<file path="config.mk">
export PLATFORM = ihp-sg13g2
export DESIGN_NAME = trb_busy_responder_flat
export DESIGN_NICKNAME = d
export VERILOG_FILES = /design/src/rtl/trb_busy_pkg.sv /design/src/rtl/trb_busy_responder_if.sv /design/src/rtl/trg_edge_sync.sv /design/src/rtl/trb_busy_responder.sv /design/src/flat_wrapper.sv
export SDC_FILE = /design/constraint.sdc
export NUM_CORES = 1
export LEC_CHECK = 0
export ABC_AREA = 1
export BUFFER_PORTS_ARGS = -buffer_cell sg13g2_buf_1
export CELL_PAD_IN_SITES_DETAIL_PLACEMENT = 1
export CELL_PAD_IN_SITES_GLOBAL_PLACEMENT = 1
export CORE_MARGIN = 20
export CORE_UTILIZATION = 47
export CTS_CLUSTER_DIAMETER = 200
export DETAILED_ROUTE_END_ITERATION = 16
export PLACE_DENSITY_LB_ADDON = 0.08
export SYNTH_ARGS = -nofsm -noshare
export SYNTH_HDL_FRONTEND = slang
export SYNTH_SLANG_ARGS = --single-unit
export TNS_END_PERCENT = 30
</file>
<file path="constraint.sdc">
create_clock -name clk_in -period 2.64 [get_ports clk_in]
set_input_delay 0.264 -clock clk_in [delete_from_list [all_inputs] [get_ports clk_in]]
set_output_delay 0.264 -clock clk_in [all_outputs]
set_load 0.005 [all_outputs]
</file>
<file path="src/rtl/trb_busy_pkg.sv">
// Shared types, defaults and helpers for the TRB busy responder.
package trb_busy_pkg;

  localparam int unsigned CNT_W_DEF     = 16;
  localparam int unsigned TAG_W_DEF     = 5;
  localparam int unsigned TMO_CNT_W_DEF = 8;
  localparam int unsigned ST_W          = 2;

  typedef logic [ST_W-1:0] state_t;

  localparam state_t ST_IDLE    = 2'd0;
  localparam state_t ST_LATCH   = 2'd1;
  localparam state_t ST_READOUT = 2'd2;
  localparam state_t ST_DEAD    = 2'd3;

  // Increment v, holding at the all-ones value of a w-bit counter (w <= 32).
  function automatic logic [31:0] sat_inc(input logic [31:0] v, input int unsigned w);
    logic [31:0] max_val;
    max_val = (32'd1 << w) - 32'd1;
    return (v >= max_val) ? v : v + 32'd1;
  endfunction

endpackage

</file>
<file path="src/rtl/trb_busy_responder_if.sv">
// Trigger/readout/busy bundle between the coincidence logic side and the TRB responder.
interface trb_busy_responder_if #(
  parameter int unsigned CNT_W     = trb_busy_pkg::CNT_W_DEF,
  parameter int unsigned TAG_W     = trb_busy_pkg::TAG_W_DEF,
  parameter int unsigned TMO_CNT_W = trb_busy_pkg::TMO_CNT_W_DEF
);
  import trb_busy_pkg::*;

  logic                 coincid_trg_in;
  logic [TAG_W-1:0]     coincid_tag_in;
  logic                 readout_done_in;
  logic                 busy_en_in;
  logic [CNT_W-1:0]     dead_time_in;
  logic [CNT_W-1:0]     readout_tmo_in;
  logic                 busy_a_out_N;
  logic                 busy_b_out_N;
  logic                 trg_accept_out;
  logic [TAG_W-1:0]     tag_out;
  logic [CNT_W-1:0]     trg_cnt_out;
  logic [CNT_W-1:0]     trg_lost_cnt_out;
  logic [TMO_CNT_W-1:0] tmo_cnt_out;
  state_t               state_out;

  modport slave (
    input  coincid_trg_in, coincid_tag_in, readout_done_in, busy_en_in,
           dead_time_in, readout_tmo_in,
    output busy_a_out_N, busy_b_out_N, trg_accept_out, tag_out,
           trg_cnt_out, trg_lost_cnt_out, tmo_cnt_out, state_out
  );

  modport master (
    output coincid_trg_in, coincid_tag_in, readout_done_in, busy_en_in,
           dead_time_in, readout_tmo_in,
    input  busy_a_out_N, busy_b_out_N, trg_accept_out, tag_out,
           trg_cnt_out, trg_lost_cnt_out, tmo_cnt_out, state_out
  );

endinterface

</file>
<file path="src/rtl/trg_edge_sync.sv">
// Rising-edge detect on the coincidence trigger with tag pass-through.
// TRB_TRG_SYNC_EN adds a 2-flop synchronizer on trigger and tag ahead of the edge detect.
module trg_edge_sync #(
  parameter int unsigned TAG_W = trb_busy_pkg::TAG_W_DEF
) (
  input  logic             clk,
  input  logic             rst_n,
  input  logic             trg,
  input  logic [TAG_W-1:0] tag,
  output logic             rise_c,
  output logic [TAG_W-1:0] tag_c
);

`ifdef TRB_TRG_SYNC_EN
  logic             trg_s1, trg_s2, trg_q;
  logic [TAG_W-1:0] tag_s1, tag_s2;

  always_ff @(posedge clk) begin
    if (!rst_n) begin
      trg_s1 <= 1'b0;
      trg_s2 <= 1'b0;
      trg_q  <= 1'b0;
      tag_s1 <= '0;
      tag_s2 <= '0;
    end else begin
      trg_s1 <= trg;
      trg_s2 <= trg_s1;
      trg_q  <= trg_s2;
      tag_s1 <= tag;
      tag_s2 <= tag_s1;
    end
  end

  assign rise_c = trg_s2 & ~trg_q;
  assign tag_c  = tag_s2;
`else
  logic trg_q;

  always_ff @(posedge clk) begin
    if (!rst_n) trg_q <= 1'b0;
    else        trg_q <= trg;
  end

  assign rise_c = trg & ~trg_q;
  assign tag_c  = tag;
`endif

endmodule

</file>
<file path="src/rtl/trb_busy_responder.sv">
// TRB-side trigger responder: accepts coincidence triggers, holds busy through readout and dead time.
// TRB_TRG_SYNC_EN enables the input synchronizer inside trg_edge_sync.
module trb_busy_responder #(
  parameter int unsigned CNT_W     = trb_busy_pkg::CNT_W_DEF,
  parameter int unsigned TAG_W     = trb_busy_pkg::TAG_W_DEF,
  parameter int unsigned TMO_CNT_W = trb_busy_pkg::TMO_CNT_W_DEF
) (
  input logic                  clk_in,
  input logic                  rst_in_N,
  trb_busy_responder_if.slave  bus
);
  import trb_busy_pkg::*;

  state_t               state, state_nxt;
  logic                 trg_rise;
  logic [TAG_W-1:0]     tag_sync;
  logic [CNT_W-1:0]     timer, limit;
  logic                 tmo_hit;
  logic                 busy_n_nxt, accept_nxt;
  logic                 busy_n, accept;
  logic [TAG_W-1:0]     tag_q;
  logic [CNT_W-1:0]     trg_cnt, lost_cnt;
  logic [TMO_CNT_W-1:0] tmo_cnt;

  trg_edge_sync #(.TAG_W(TAG_W)) u_sync (
    .clk    (clk_in),
    .rst_n  (rst_in_N),
    .trg    (bus.coincid_trg_in),
    .tag    (bus.coincid_tag_in),
    .rise_c (trg_rise),
    .tag_c  (tag_sync)
  );

  always_ff @(posedge clk_in) begin
    if (!rst_in_N) state <= ST_IDLE;
    else           state <= state_nxt;
  end

  // Done wins over a coinciding timeout; a zero limit disables the timeout.
  always_comb begin
    state_nxt = state;
    tmo_hit   = 1'b0;
    case (state)
      ST_IDLE:    if (trg_rise) state_nxt = ST_LATCH;
      ST_LATCH:   state_nxt = ST_READOUT;
      ST_READOUT: begin
        if (bus.readout_done_in) begin
          state_nxt = (bus.dead_time_in == '0) ? ST_IDLE : ST_DEAD;
        end else if (limit != '0 && timer == limit) begin
          tmo_hit   = 1'b1;
          state_nxt = (bus.dead_time_in == '0) ? ST_IDLE : ST_DEAD;
        end
      end
      ST_DEAD:    if (timer == limit) state_nxt = ST_IDLE;
      default:    state_nxt = ST_IDLE;
    endcase
  end

  always_comb begin
    busy_n_nxt = 1'b1;
    accept_nxt = 1'b0;
    if (state_nxt != ST_IDLE && bus.busy_en_in) busy_n_nxt = 1'b0;
    if (state_nxt == ST_LATCH)                  accept_nxt = 1'b1;
  end

  always_ff @(posedge clk_in) begin
    if (!rst_in_N) begin
      busy_n <= 1'b1;
      accept <= 1'b0;
    end else begin
      busy_n <= busy_n_nxt;
      accept <= accept_nxt;
    end
  end

  // Shared state timer: 1 in the first cycle of a state; limit captured on state entry.
  always_ff @(posedge clk_in) begin
    if (!rst_in_N) begin
      timer <= '0;
      limit <= '0;
    end else if (state_nxt != state) begin
      timer <= CNT_W'(1);
      if (state_nxt == ST_READOUT)   limit <= bus.readout_tmo_in;
      else if (state_nxt == ST_DEAD) limit <= bus.dead_time_in;
    end else if (state == ST_READOUT || state == ST_DEAD) begin
      timer <= timer + CNT_W'(1);
    end
  end

  always_ff @(posedge clk_in) begin
    if (!rst_in_N) begin
      tag_q    <= '0;
      trg_cnt  <= '0;
      lost_cnt <= '0;
      tmo_cnt  <= '0;
    end else begin
      if (trg_rise) begin
        if (state == ST_IDLE) begin
          tag_q   <= tag_sync;
          trg_cnt <= CNT_W'(sat_inc(32'(trg_cnt), CNT_W));
        end else begin
          lost_cnt <= CNT_W'(sat_inc(32'(lost_cnt), CNT_W));
        end
      end
      if (tmo_hit) tmo_cnt <= TMO_CNT_W'(sat_inc(32'(tmo_cnt), TMO_CNT_W));
    end
  end

  assign bus.busy_a_out_N     = busy_n;
  assign bus.busy_b_out_N     = busy_n;
  assign bus.trg_accept_out   = accept;
  assign bus.tag_out          = tag_q;
  assign bus.trg_cnt_out      = trg_cnt;
  assign bus.trg_lost_cnt_out = lost_cnt;
  assign bus.tmo_cnt_out      = tmo_cnt;
  assign bus.state_out        = state;

endmodule

</file>
<file path="src/flat_wrapper.sv">
// flat-port wrapper written by rule: the top's interface ports become plain ports
module trb_busy_responder_flat import trb_busy_pkg::*;
#(
  parameter int unsigned CNT_W     = trb_busy_pkg::CNT_W_DEF,
  parameter int unsigned TAG_W     = trb_busy_pkg::TAG_W_DEF,
  parameter int unsigned TMO_CNT_W = trb_busy_pkg::TMO_CNT_W_DEF
)
  (clk_in, rst_in_N, bus_coincid_trg_in, bus_coincid_tag_in, bus_readout_done_in, bus_busy_en_in, bus_dead_time_in, bus_readout_tmo_in, bus_busy_a_out_N, bus_busy_b_out_N, bus_trg_accept_out, bus_tag_out, bus_trg_cnt_out, bus_trg_lost_cnt_out, bus_tmo_cnt_out, bus_state_out);
  trb_busy_responder_if #(.CNT_W(CNT_W), .TAG_W(TAG_W), .TMO_CNT_W(TMO_CNT_W)) bus_i ();
  input logic clk_in;
  input logic rst_in_N;
  input wire logic [$bits(bus_i.coincid_trg_in)-1:0] bus_coincid_trg_in;
  input wire logic [$bits(bus_i.coincid_tag_in)-1:0] bus_coincid_tag_in;
  input wire logic [$bits(bus_i.readout_done_in)-1:0] bus_readout_done_in;
  input wire logic [$bits(bus_i.busy_en_in)-1:0] bus_busy_en_in;
  input wire logic [$bits(bus_i.dead_time_in)-1:0] bus_dead_time_in;
  input wire logic [$bits(bus_i.readout_tmo_in)-1:0] bus_readout_tmo_in;
  output wire logic [$bits(bus_i.busy_a_out_N)-1:0] bus_busy_a_out_N;
  output wire logic [$bits(bus_i.busy_b_out_N)-1:0] bus_busy_b_out_N;
  output wire logic [$bits(bus_i.trg_accept_out)-1:0] bus_trg_accept_out;
  output wire logic [$bits(bus_i.tag_out)-1:0] bus_tag_out;
  output wire logic [$bits(bus_i.trg_cnt_out)-1:0] bus_trg_cnt_out;
  output wire logic [$bits(bus_i.trg_lost_cnt_out)-1:0] bus_trg_lost_cnt_out;
  output wire logic [$bits(bus_i.tmo_cnt_out)-1:0] bus_tmo_cnt_out;
  output wire logic [$bits(bus_i.state_out)-1:0] bus_state_out;
  assign bus_i.coincid_trg_in = bus_coincid_trg_in;
  assign bus_i.coincid_tag_in = bus_coincid_tag_in;
  assign bus_i.readout_done_in = bus_readout_done_in;
  assign bus_i.busy_en_in = bus_busy_en_in;
  assign bus_i.dead_time_in = bus_dead_time_in;
  assign bus_i.readout_tmo_in = bus_readout_tmo_in;
  assign bus_busy_a_out_N = bus_i.busy_a_out_N;
  assign bus_busy_b_out_N = bus_i.busy_b_out_N;
  assign bus_trg_accept_out = bus_i.trg_accept_out;
  assign bus_tag_out = bus_i.tag_out;
  assign bus_trg_cnt_out = bus_i.trg_cnt_out;
  assign bus_trg_lost_cnt_out = bus_i.trg_lost_cnt_out;
  assign bus_tmo_cnt_out = bus_i.tmo_cnt_out;
  assign bus_state_out = bus_i.state_out;
  trb_busy_responder #(.CNT_W(CNT_W), .TAG_W(TAG_W), .TMO_CNT_W(TMO_CNT_W)) u_core (.clk_in(clk_in), .rst_in_N(rst_in_N), .bus(bus_i));
endmodule
</file>
==> qor.yml, run 1 <==
run_status:
  outcome: "complete, but fails checks"
  failed_checks: "fanout limit"
clock_network:
  cts_buffer_depth: 2
  cts_buffers: 17
  htreeDepth: 4
  cts_tree: "built"
  path_clk_slew_ns: 0.04
  root_buffer: "buf_4"
  insertion_delay_ns: 0.34
  post-cts-setup-buffers: 0
  holdBufCountCts: 0
  cts_resized: 0
  cts_sinks: 82
critical_path:
  slowest_stage: "nand3_1"
  cp-end-kind: "flip-flop"
  critical_path_arrival_ns: 2.51
  worstPathMaxFanout: 8
  crit_type: "flip-flop to flip-flop"
  cp_cell_sequence: "nand2_2 > nor3_2 > nand4_1 > nor3_2 > nand4_1 > nor3_2 > nand3_1 > nand2_2 > inv_8 > buf_1 > nor2_2 > nor2_2"
  start_kind: "flip-flop"
  slowest_delay_ns: 0.30
  cp_top_family: "simple AND/OR/NAND/NOR gates"
  cpMostUsedCell: "nor3_2"
  cp.required_ns: 2.86
  path_buf_inv: 2
synth:
  synth_flop_cell: "dfrbpq_1"
  postSynthAreaPerCell_um2: 14.3
  yosys_warnings: 1
  yosys-top-cells-count: "nand2_1, nor2_1, dfrbpq_1"
  yosysSeqAreaShare: 0.485
  yosys_register_bits: 82
  yosysMostFrequentCell: "nand2_1"
  yosysUniqueCellTypes: 32
  syn_inst: 579
  synth_area_um2: 8280
  synth_top_area_frac: 0.485
  synthTopCellsByArea: "dfrbpq_1, nand2_1, nor2_1, nand3_1, nor3_1"
  synth_top_area_cell: "dfrbpq_1"
route:
  routed_via_density: 5.22
  wl_mm: 17.8
  drtIter0Drc: 154
  drtPass1Iterations: 4
  drc_errors: 0
  postRouteAntennaNets: 0
  wl_per_cell_um: 22.5
  vias: 4114
floorplanning:
  row_count: 34
  taps: 0
  die_width_um: 173
  start_util: 0.486
  die_y_um: 173
  core_um2: 17000
  die-area_um2: 29800
  io_pins: 92
sta:
  finalSetupTns_ns: 0
  worst_slack_ns: 0.354
  fmax_mhz: 437
  worst_pin_slew_ns: 0.384
  timing.slew.headroom: 0.847
  finalHoldViolCount: 0
  final_max_slew_viol_count: 0
  setup_violations: 0
  drv_fanout: 1
  finClkSkew_ns: 0.00365
  rsz0062_at_grt: "false"
  period_minus_slack_ns: 2.29
  period_share: 0.866
worst_hold_path:
  holdCritPathClass: "primary input to flip-flop"
global_route:
  grt_max_degree: 17
  antenna_found_initial: 0
  grt_pass1_vias: 4371
  grt-ovfl-total: 0
  grt.total_usage: 0.0838
  grt_pass1_wl_mm: 28.2
placement:
  gp_congestion: 0.535
  pre_cts_slack_ns: 0.356
  hpwl_mm: 14.6
  io_buffer_count: 91
power:
  peakVddDrop_mv: 4.85
  cellLeakagePower_nw: 388
  powerDensity_nw_per_um2: 314
job:
  maxCapViolations: 0
cells_and_area:
  diodes: 0
  drive_gt1_frac: 0.0584
  finalNetCount: 818
  nFillCells: 1267
  area_growth_pct: 20.7
logic make-up after synthesis:
logic type / count (synthesis) / synth area share
compound gates: 44 / 0.0491
xor+xnor: 24 / 0.0421
buf+inv: 77 / 0.0642
flops: 82 / 0.485
other cells: 1 / 0.000877
simple gates: 351 / 0.358
registers in the layout, indices dropped and copies added, names as in the netlist:
| name | count |
|---|---|
| u_core.limit | 16 |
| u_core.bus.tmo_cnt_out | 8 |
| u_core.bus.trg_cnt_out | 16 |
| u_core.u_sync.trg_q | 1 |
| u_core.bus.tag_out | 5 |
| u_core.bus.busy_a_out_N | 1 |
| u_core.bus.trg_lost_cnt_out | 16 |
| u_core.bus.trg_accept_out | 1 |
| u_core.timer | 16 |
| u_core.bus.state_out | 2 |
worst paths after layout:
| check | startpoint | to | cells past startpoint | slack [ns] |
|---|---|---|---|---|
| setup / recovery | u_core.bus.trg_cnt_out[0] | u_core.bus.trg_cnt_out[4] | 12 | 0.35 |
| hold / removal | bus_busy_en_in | u_core.bus.busy_a_out_N | 2 | 0.08 |
| setup reg to reg | u_core.bus.trg_cnt_out[0] | u_core.bus.trg_cnt_out[4] | 12 | 0.35 |
| hold reg to reg | u_core.bus.tag_out[2] | u_core.bus.tag_out[2] | 2 | 0.29 |
through the flow:
| stage | power, mW | utilization | hold WS [ns] | cells | instance area, µm² |
|---|---|---|---|---|---|
| global placement | 2.31 | 0.559 | 0.274 | 757 | 9520 |
| detailed placement | 2.33 | 0.559 | 0.282 | 757 | 9520 |
| global route | 3.28 | 0.587 | 0.0479 | 788 | 9990 |
| finish | 3.13 | 0.587 | 0.0759 | 788 | 9990 |
| CTS | 3.16 | 0.587 | 0.0639 | 788 | 9990 |
| floorplan | 2.18 | - | 0.273 | 660 | 8870 |
routing by layer:
layer   wire length, µm  part of all wire  track usage  vias up
Metal5                0                 0            0        -
Metal4              243             0.014            0        0
Metal2             9850              0.55        0.218     1818
Metal1                -                 -            -     2261
Metal3             7660              0.43        0.128       35
where the power goes:
group,switching (mW),total [mW],internal (mW)
clock network,0.345,0.818,0.473
registers,0.0549,1.85,1.80
logic,0.284,0.461,0.177
total,0.684,3.13,2.45
area by class of cell:
class	count	area [µm²]	share of cell area
repair buffers	120	871	0.0872
flip-flops and latches	82	4020	0.402
clock buffers	17	392	0.0392
multi-input cells	419	3720	0.373
clock inverters	14	76.2	0.00763
inverters	54	316	0.0316
tie cells	82	595	0.0596
layout by cell type (no fill, tap or decap):
cell / Yosys / final
nor4_2: 1 / 1
a22oi_1: 4 / 4
nand3_1: 51 / 51
inv_4: 1 / 1
xnor2_1: 15 / 15
o21ai_1: 13 / 13
dfrbpq_1: 82 / 82
nor2_1: 89 / 89
and3_1: 1 / 1
nand2b_1: 20 / 20
nand2_2: 3 / 3
buf_8: 1 / 16
inv_2: 2 / 2
nand3b_1: 1 / 1
buf_1: 16 / 120
nor2b_2: 2 / 2
nand4_1: 8 / 8
and2_1: 4 / 4
inv_8: 1 / 1
nor3_1: 31 / 31
nor2b_1: 12 / 12
buf_4: 3 / 1
tiehi: 1 / 82
a21oi_1: 27 / 27
nor3_2: 5 / 5
xor2_1: 9 / 9
nand2_1: 100 / 100
nor4_1: 9 / 9
nor2_2: 14 / 14
inv_1: 50 / 64
(Power assumes the default switching activity.)
==> run 2: changes to the inputs <==
CORE_MARGIN = unset   (was 20)
CORE_UTILIZATION = 35   (was 47)
==> qor.yml, run 2 (synthesized netlist as in run 1, its figures left out) <==
run_status:
  failed_checks: "fanout limit"
  outcome: "complete, but fails checks"
cells_and_area:
  final_common_cell: "buf_1"
  utilization: 0.447  # -0.140
  multiInputGateArea_um2: 3720  # unchanged
  layout_common_cells: "buf_1, nand2_1, nor2_1, dfrbpq_1, tiehi"
  diodes: 0  # unchanged
  nFillCells: 1699  # +34%
  stdcell_count: 788  # unchanged
  drive_gt1_frac: 0.0584  # unchanged
  regArea_um2: 4020  # unchanged
  area_growth_pct: 25.0
  design_area_um2: 10300  # +3.6%
  finalNetCount: 818  # unchanged
clock_network:
  cts_tree: "built"
  path_clk_slew_ns: 0.03  # about the same
  cts_buffers: 17  # unchanged
  htreeDepth: 4  # unchanged
  holdBufCountCts: 0  # unchanged
  root_buffer: "buf_8"
  insertion_delay_ns: 0.30  # -0.04 ns
  cts_resized: 0  # unchanged
  cts_buffer_depth: 2  # unchanged
  post-cts-setup-buffers: 0  # unchanged
  cts_sinks: 82  # unchanged
placement:
  hpwl_mm: 14.6  # -0.54%
  pre_cts_slack_ns: 0.439  # +0.0833 ns
  gp_congestion: 0.600  # +12%
  dp.cells: 757  # unchanged
  place_area_um2: 9520  # unchanged
  io_buffer_count: 91  # unchanged
critical_path:
  cp.required_ns: 2.81  # -0.05 ns
  cp-end-kind: "flip-flop"
  crit_start: "u_core.bus.trg_cnt_out[0]"
  r2r-start: "u_core.bus.trg_cnt_out[0]"
  crit_type: "flip-flop to flip-flop"
  start_kind: "flip-flop"
  critical_path_arrival_ns: 2.41  # -0.10 ns
  worstPathMaxFanout: 8  # unchanged
sta:
  fmax_mhz: 448  # +2.4%
  drv_fanout: 1  # unchanged
  finClkSkew_ns: 0.00690  # +0.00324 ns
  rsz0062_at_grt: "false"
  finalSetupTns_ns: 0  # unchanged
  worst_pin_slew_ns: 0.348  # -0.0366 ns
  finalHoldViolCount: 0  # unchanged
  timing.slew.headroom: 0.861  # +0.0146
  worst_slack_ns: 0.408  # +0.0537 ns
  period_minus_slack_ns: 2.23  # -0.0537 ns
  setup_violations: 0  # unchanged
  final_max_slew_viol_count: 0  # unchanged
  period_share: 0.846  # -0.0203
  fin_hold_ws_ns: 0.124  # +0.0481 ns
route:
  wl_per_cell_um: 22.6  # +0.13%
  routed_via_density: 5.17  # -0.97%
  drtIter0Drc: 116  # -25%
  postRouteAntennaNets: 0  # unchanged
  drc_errors: 0  # unchanged
  vias: 4074  # -0.97%
  drtPass1Iterations: 6  # +2
  wl_mm: 17.8  # +0.13%
power:
  finalPower_mw: 3.66  # +17%
  cellLeakagePower_nw: 768  # +98%
  peakVddDrop_mv: 2.64  # -46%
  powerDensity_nw_per_um2: 354  # +13%
floorplanning:
  die_width_um: 189  # +9.3%
  taps: 0  # unchanged
  start_util: 0.358  # -0.129
  row_count: 40  # +18%
  core_um2: 23200  # +36%
  die-area_um2: 35600  # +19%
  die_y_um: 189  # +9.3%
  io_pins: 92  # unchanged
global_route:
  grt-ovfl-total: 0  # unchanged
  grt_pass1_vias: 4518  # +3.4%
  grt.total_usage: 0.0695  # -0.0144
  antenna_found_initial: 0  # unchanged
  grt_max_degree: 17  # unchanged
  grt_pass1_wl_mm: 28.5  # +0.87%
worst_hold_path:
  holdCritPathClass: "primary input to flip-flop"
  min_from: "bus_coincid_trg_in"
job:
  maxCapViolations: 0  # unchanged
==> run 2: power breakdown <==
| part | switching (mW) | internal, mW | total [mW] |
|---|---|---|---|
| Clock | 0.424 | 0.922 | 1.35 |
| Combinational | 0.282 | 0.177 | 0.459 |
| Sequential | 0.0523 | 1.80 | 1.85 |
==> run 2: worst max-delay path: stages, from the launching register on <==
cell and delay, ns:
dfrbpq_1 0.24, nand2_2 0.10, nor3_2 0.15, nand4_1 0.26
nor3_2 0.22, nand4_1 0.27, nor3_2 0.18, nand3_1 0.15
buf_1 0.18, buf_1 0.17, nand3_1 0.07, nand2_1 0.07
nor2_1 0.06
==> run 2: per-layer routing <==
layer   GRT usage  part of all wire  routed length [µm]
Metal2      0.165              0.51                9050
Metal3      0.118              0.48                8500
Metal4          0             0.013                 229
Metal5          0                 0                   0
==> run 2: cell type report <==
cell class	count	area share
flip-flops and latches	82	0.388
multi-input cells	419	0.360
repair buffers	120	0.0842
clock buffers	17	0.0724
tie cells	82	0.0575
inverters	54	0.0305
clock inverters	14	0.00737
==> run 2: final timing paths <==
| check | to | slack [ns] | cells after the start |
|---|---|---|---|
| hold reg to reg | u_core.bus.tag_out[3] | 0.29 | 2 |
| hold / removal | u_core.u_sync.trg_q | 0.12 | 3 |
| setup / recovery | u_core.bus.trg_cnt_out[6] | 0.41 | 12 |
| setup reg to reg | u_core.bus.trg_cnt_out[6] | 0.41 | 12 |
==> run 3: changes to the inputs <==
clock period = 2.3 ns   (was 2.64 ns; I/O delays follow)
==> qor.yml, run 3 (synthesized netlist as in run 1, its figures left out) <==
run_status:
  outcome: "complete, but fails checks"
  failed_checks: "fanout limit"
global_route:
  grt_max_degree: 17  # unchanged
  grt_pass1_wl_mm: 28.1  # -1.5%
  grt_pass1_vias: 4477  # -0.91%
  antenna_found_initial: 0  # unchanged
  grt.total_usage: 0.0689  # -0.000601
  grt-ovfl-total: 0  # unchanged
power:
  peakVddDrop_mv: 6.37  # +140%
  cellLeakagePower_nw: 761  # -0.98%
  powerDensity_nw_per_um2: 406  # +15%
clock_network:
  path_clk_slew_ns: 0.03  # about the same
  insertion_delay_ns: 0.30  # about the same
  cts_sinks: 82  # unchanged
  root_buffer: "buf_8"
  cts_tree: "built"
  cts_buffers: 17  # unchanged
  cts_buffer_depth: 2  # unchanged
  htreeDepth: 4  # unchanged
sta:
  worst_pin_slew_ns: 0.372  # +0.0246 ns
  rsz0062_at_grt: "false"
  final_max_slew_viol_count: 0  # unchanged
  drv_fanout: 1  # unchanged
  worst_slack_ns: 0.255  # -0.152 ns
  period_share: 0.889  # +0.0433
  setup_violations: 0  # unchanged
  finalSetupTns_ns: 0  # unchanged
  finClkSkew_ns: 0.00876  # +0.00186 ns
  period_minus_slack_ns: 2.04  # -0.188 ns
  finalHoldViolCount: 0  # unchanged
  timing.slew.headroom: 0.852  # -0.00980
  fmax_mhz: 489  # +9.2%
cells_and_area:
  nFillCells: 1714  # +0.88%
  area_growth_pct: 25.3
  final_common_cell: "buf_1"
  diodes: 0  # unchanged
  finalNetCount: 821  # +0.37%
  design_area_um2: 10400  # +0.23%
  drive_gt1_frac: 0.0594  # +0.00104
  layout_common_cells: "buf_1, nand2_1, nor2_1, dfrbpq_1, tiehi"
critical_path:
  cp_top_family: "simple AND/OR/NAND/NOR gates"
  worstPathMaxFanout: 6  # -2
  cpMostUsedCell: "nor3_2"
  path_buf_inv: 2  # unchanged
  start_kind: "flip-flop"
  crit_type: "flip-flop to flip-flop"
  critical_path_arrival_ns: 2.23  # -0.18 ns
  cp.required_ns: 2.49  # -0.32 ns
  slowest_delay_ns: 0.24  # -0.03 ns
  cp_cell_sequence: "nand2_2 > nor3_2 > nand4_1 > nor3_2 > nand4_1 > nor3_2 > nand3_1 > nand2_2 > inv_8 > buf_1 > nor2_2 > nor2_2"
  cp-end-kind: "flip-flop"
  slowest_stage: "dfrbpq_1"
route:
  vias: 4023  # -1.3%
  drc_errors: 0  # unchanged
  postRouteAntennaNets: 0  # unchanged
  drtPass1Iterations: 4  # -2
  wl_per_cell_um: 22.2  # -1.8%
  wl_mm: 17.5  # -1.4%
  routed_via_density: 5.09  # -1.6%
  dr_wl_metal4_um: 166  # -28%
  drtIter0Drc: 132  # +14%
  dr_wl_metal3_mm: 8.36  # -1.6%
  routedLengthmetal2_mm: 9.00  # -0.55%
floorplanning:
  die-area_um2: 35600  # unchanged
  taps: 0  # unchanged
  die_width_um: 189  # unchanged
  start_util: 0.358  # unchanged
  die_y_um: 189  # unchanged
  io_pins: 92  # unchanged
  core_um2: 23200  # unchanged
  row_count: 40  # unchanged
placement:
  pre_cts_slack_ns: 0.194  # -0.245 ns
  hpwl_mm: 14.2  # -2.3%
  io_buffer_count: 91  # unchanged
  place_area_um2: 9540  # +0.17%
  gp_congestion: 0.599  # -0.10%
job:
  maxCapViolations: 0  # unchanged
worst_hold_path:
  holdCritPathClass: "primary input to flip-flop"
-- run 3: cell types whose count changed in the layout (fill, tap and decap cells not counted), sizes merged --
cell and delta:
buf +3
-- run 3: through the flow --
stage	hold WS, ns	util	power (mW)	instances
after detailed placement	0.279	0.412	2.68	759
final	0.0782	0.448	4.21	791
after CTS	0.0721	0.448	4.25	790
after global placement	0.275	0.412	2.66	759
after floorplan	0.273	-	2.50	660
after global routing	0.0727	0.448	4.39	791
-- run 3: final timing paths --
| kind | start | endpoint | slack [ns] | cells after the start |
|---|---|---|---|---|
| min reg2reg | u_core.bus.tag_out[4] | u_core.bus.tag_out[4] | 0.28 | 2 |
| max reg2reg | u_core.bus.trg_cnt_out[0] | u_core.bus.trg_cnt_out[4] | 0.26 | 12 |
| max | u_core.bus.trg_cnt_out[0] | u_core.bus.trg_cnt_out[4] | 0.26 | 12 |
| min | bus_coincid_trg_in | u_core.u_sync.trg_q | 0.08 | 3 |
-- run 3: timing repair --
item	in CTS	in global routing
setup endpoints to repair	0	5
resized for setup	0	0
hold buffers	0	0
setup buffers	0	1
-- run 3: power by group --
part | internal [mW] | switching (mW)
Combinational | 0.205 | 0.321
Clock | 1.06 | 0.493
Sequential | 2.07 | 0.0606
-- run 3: final cells by class --
| cell class | count | area (µm²) | area share |
|---|---|---|---|
| Inverter | 54 | 316 | 0.0304 |
| Clock inverter | 14 | 76.2 | 0.00735 |
| Sequential cell | 82 | 4020 | 0.387 |
| Timing Repair Buffer | 123 | 894 | 0.0863 |
| Multi-Input combinational cell | 419 | 3720 | 0.359 |
| Clock buffer | 17 | 749 | 0.0723 |
| Tie cell | 82 | 595 | 0.0574 |
-- run 3: per-layer routing --
metal | track usage | part of all wire | vias to the layer above
Metal3 | 0.119 | 0.48 | 24
Metal4 | 0 | 0.0095 | 0
Metal1 | - | - | 2269
Metal5 | 0 | 0 | -
Metal2 | 0.161 | 0.51 | 1730
-- run 3: tightest hold or removal path, stage by stage --
cell     delay [ns]
buf_1          0.06
nand2_1        0.03
inv_1          0.02
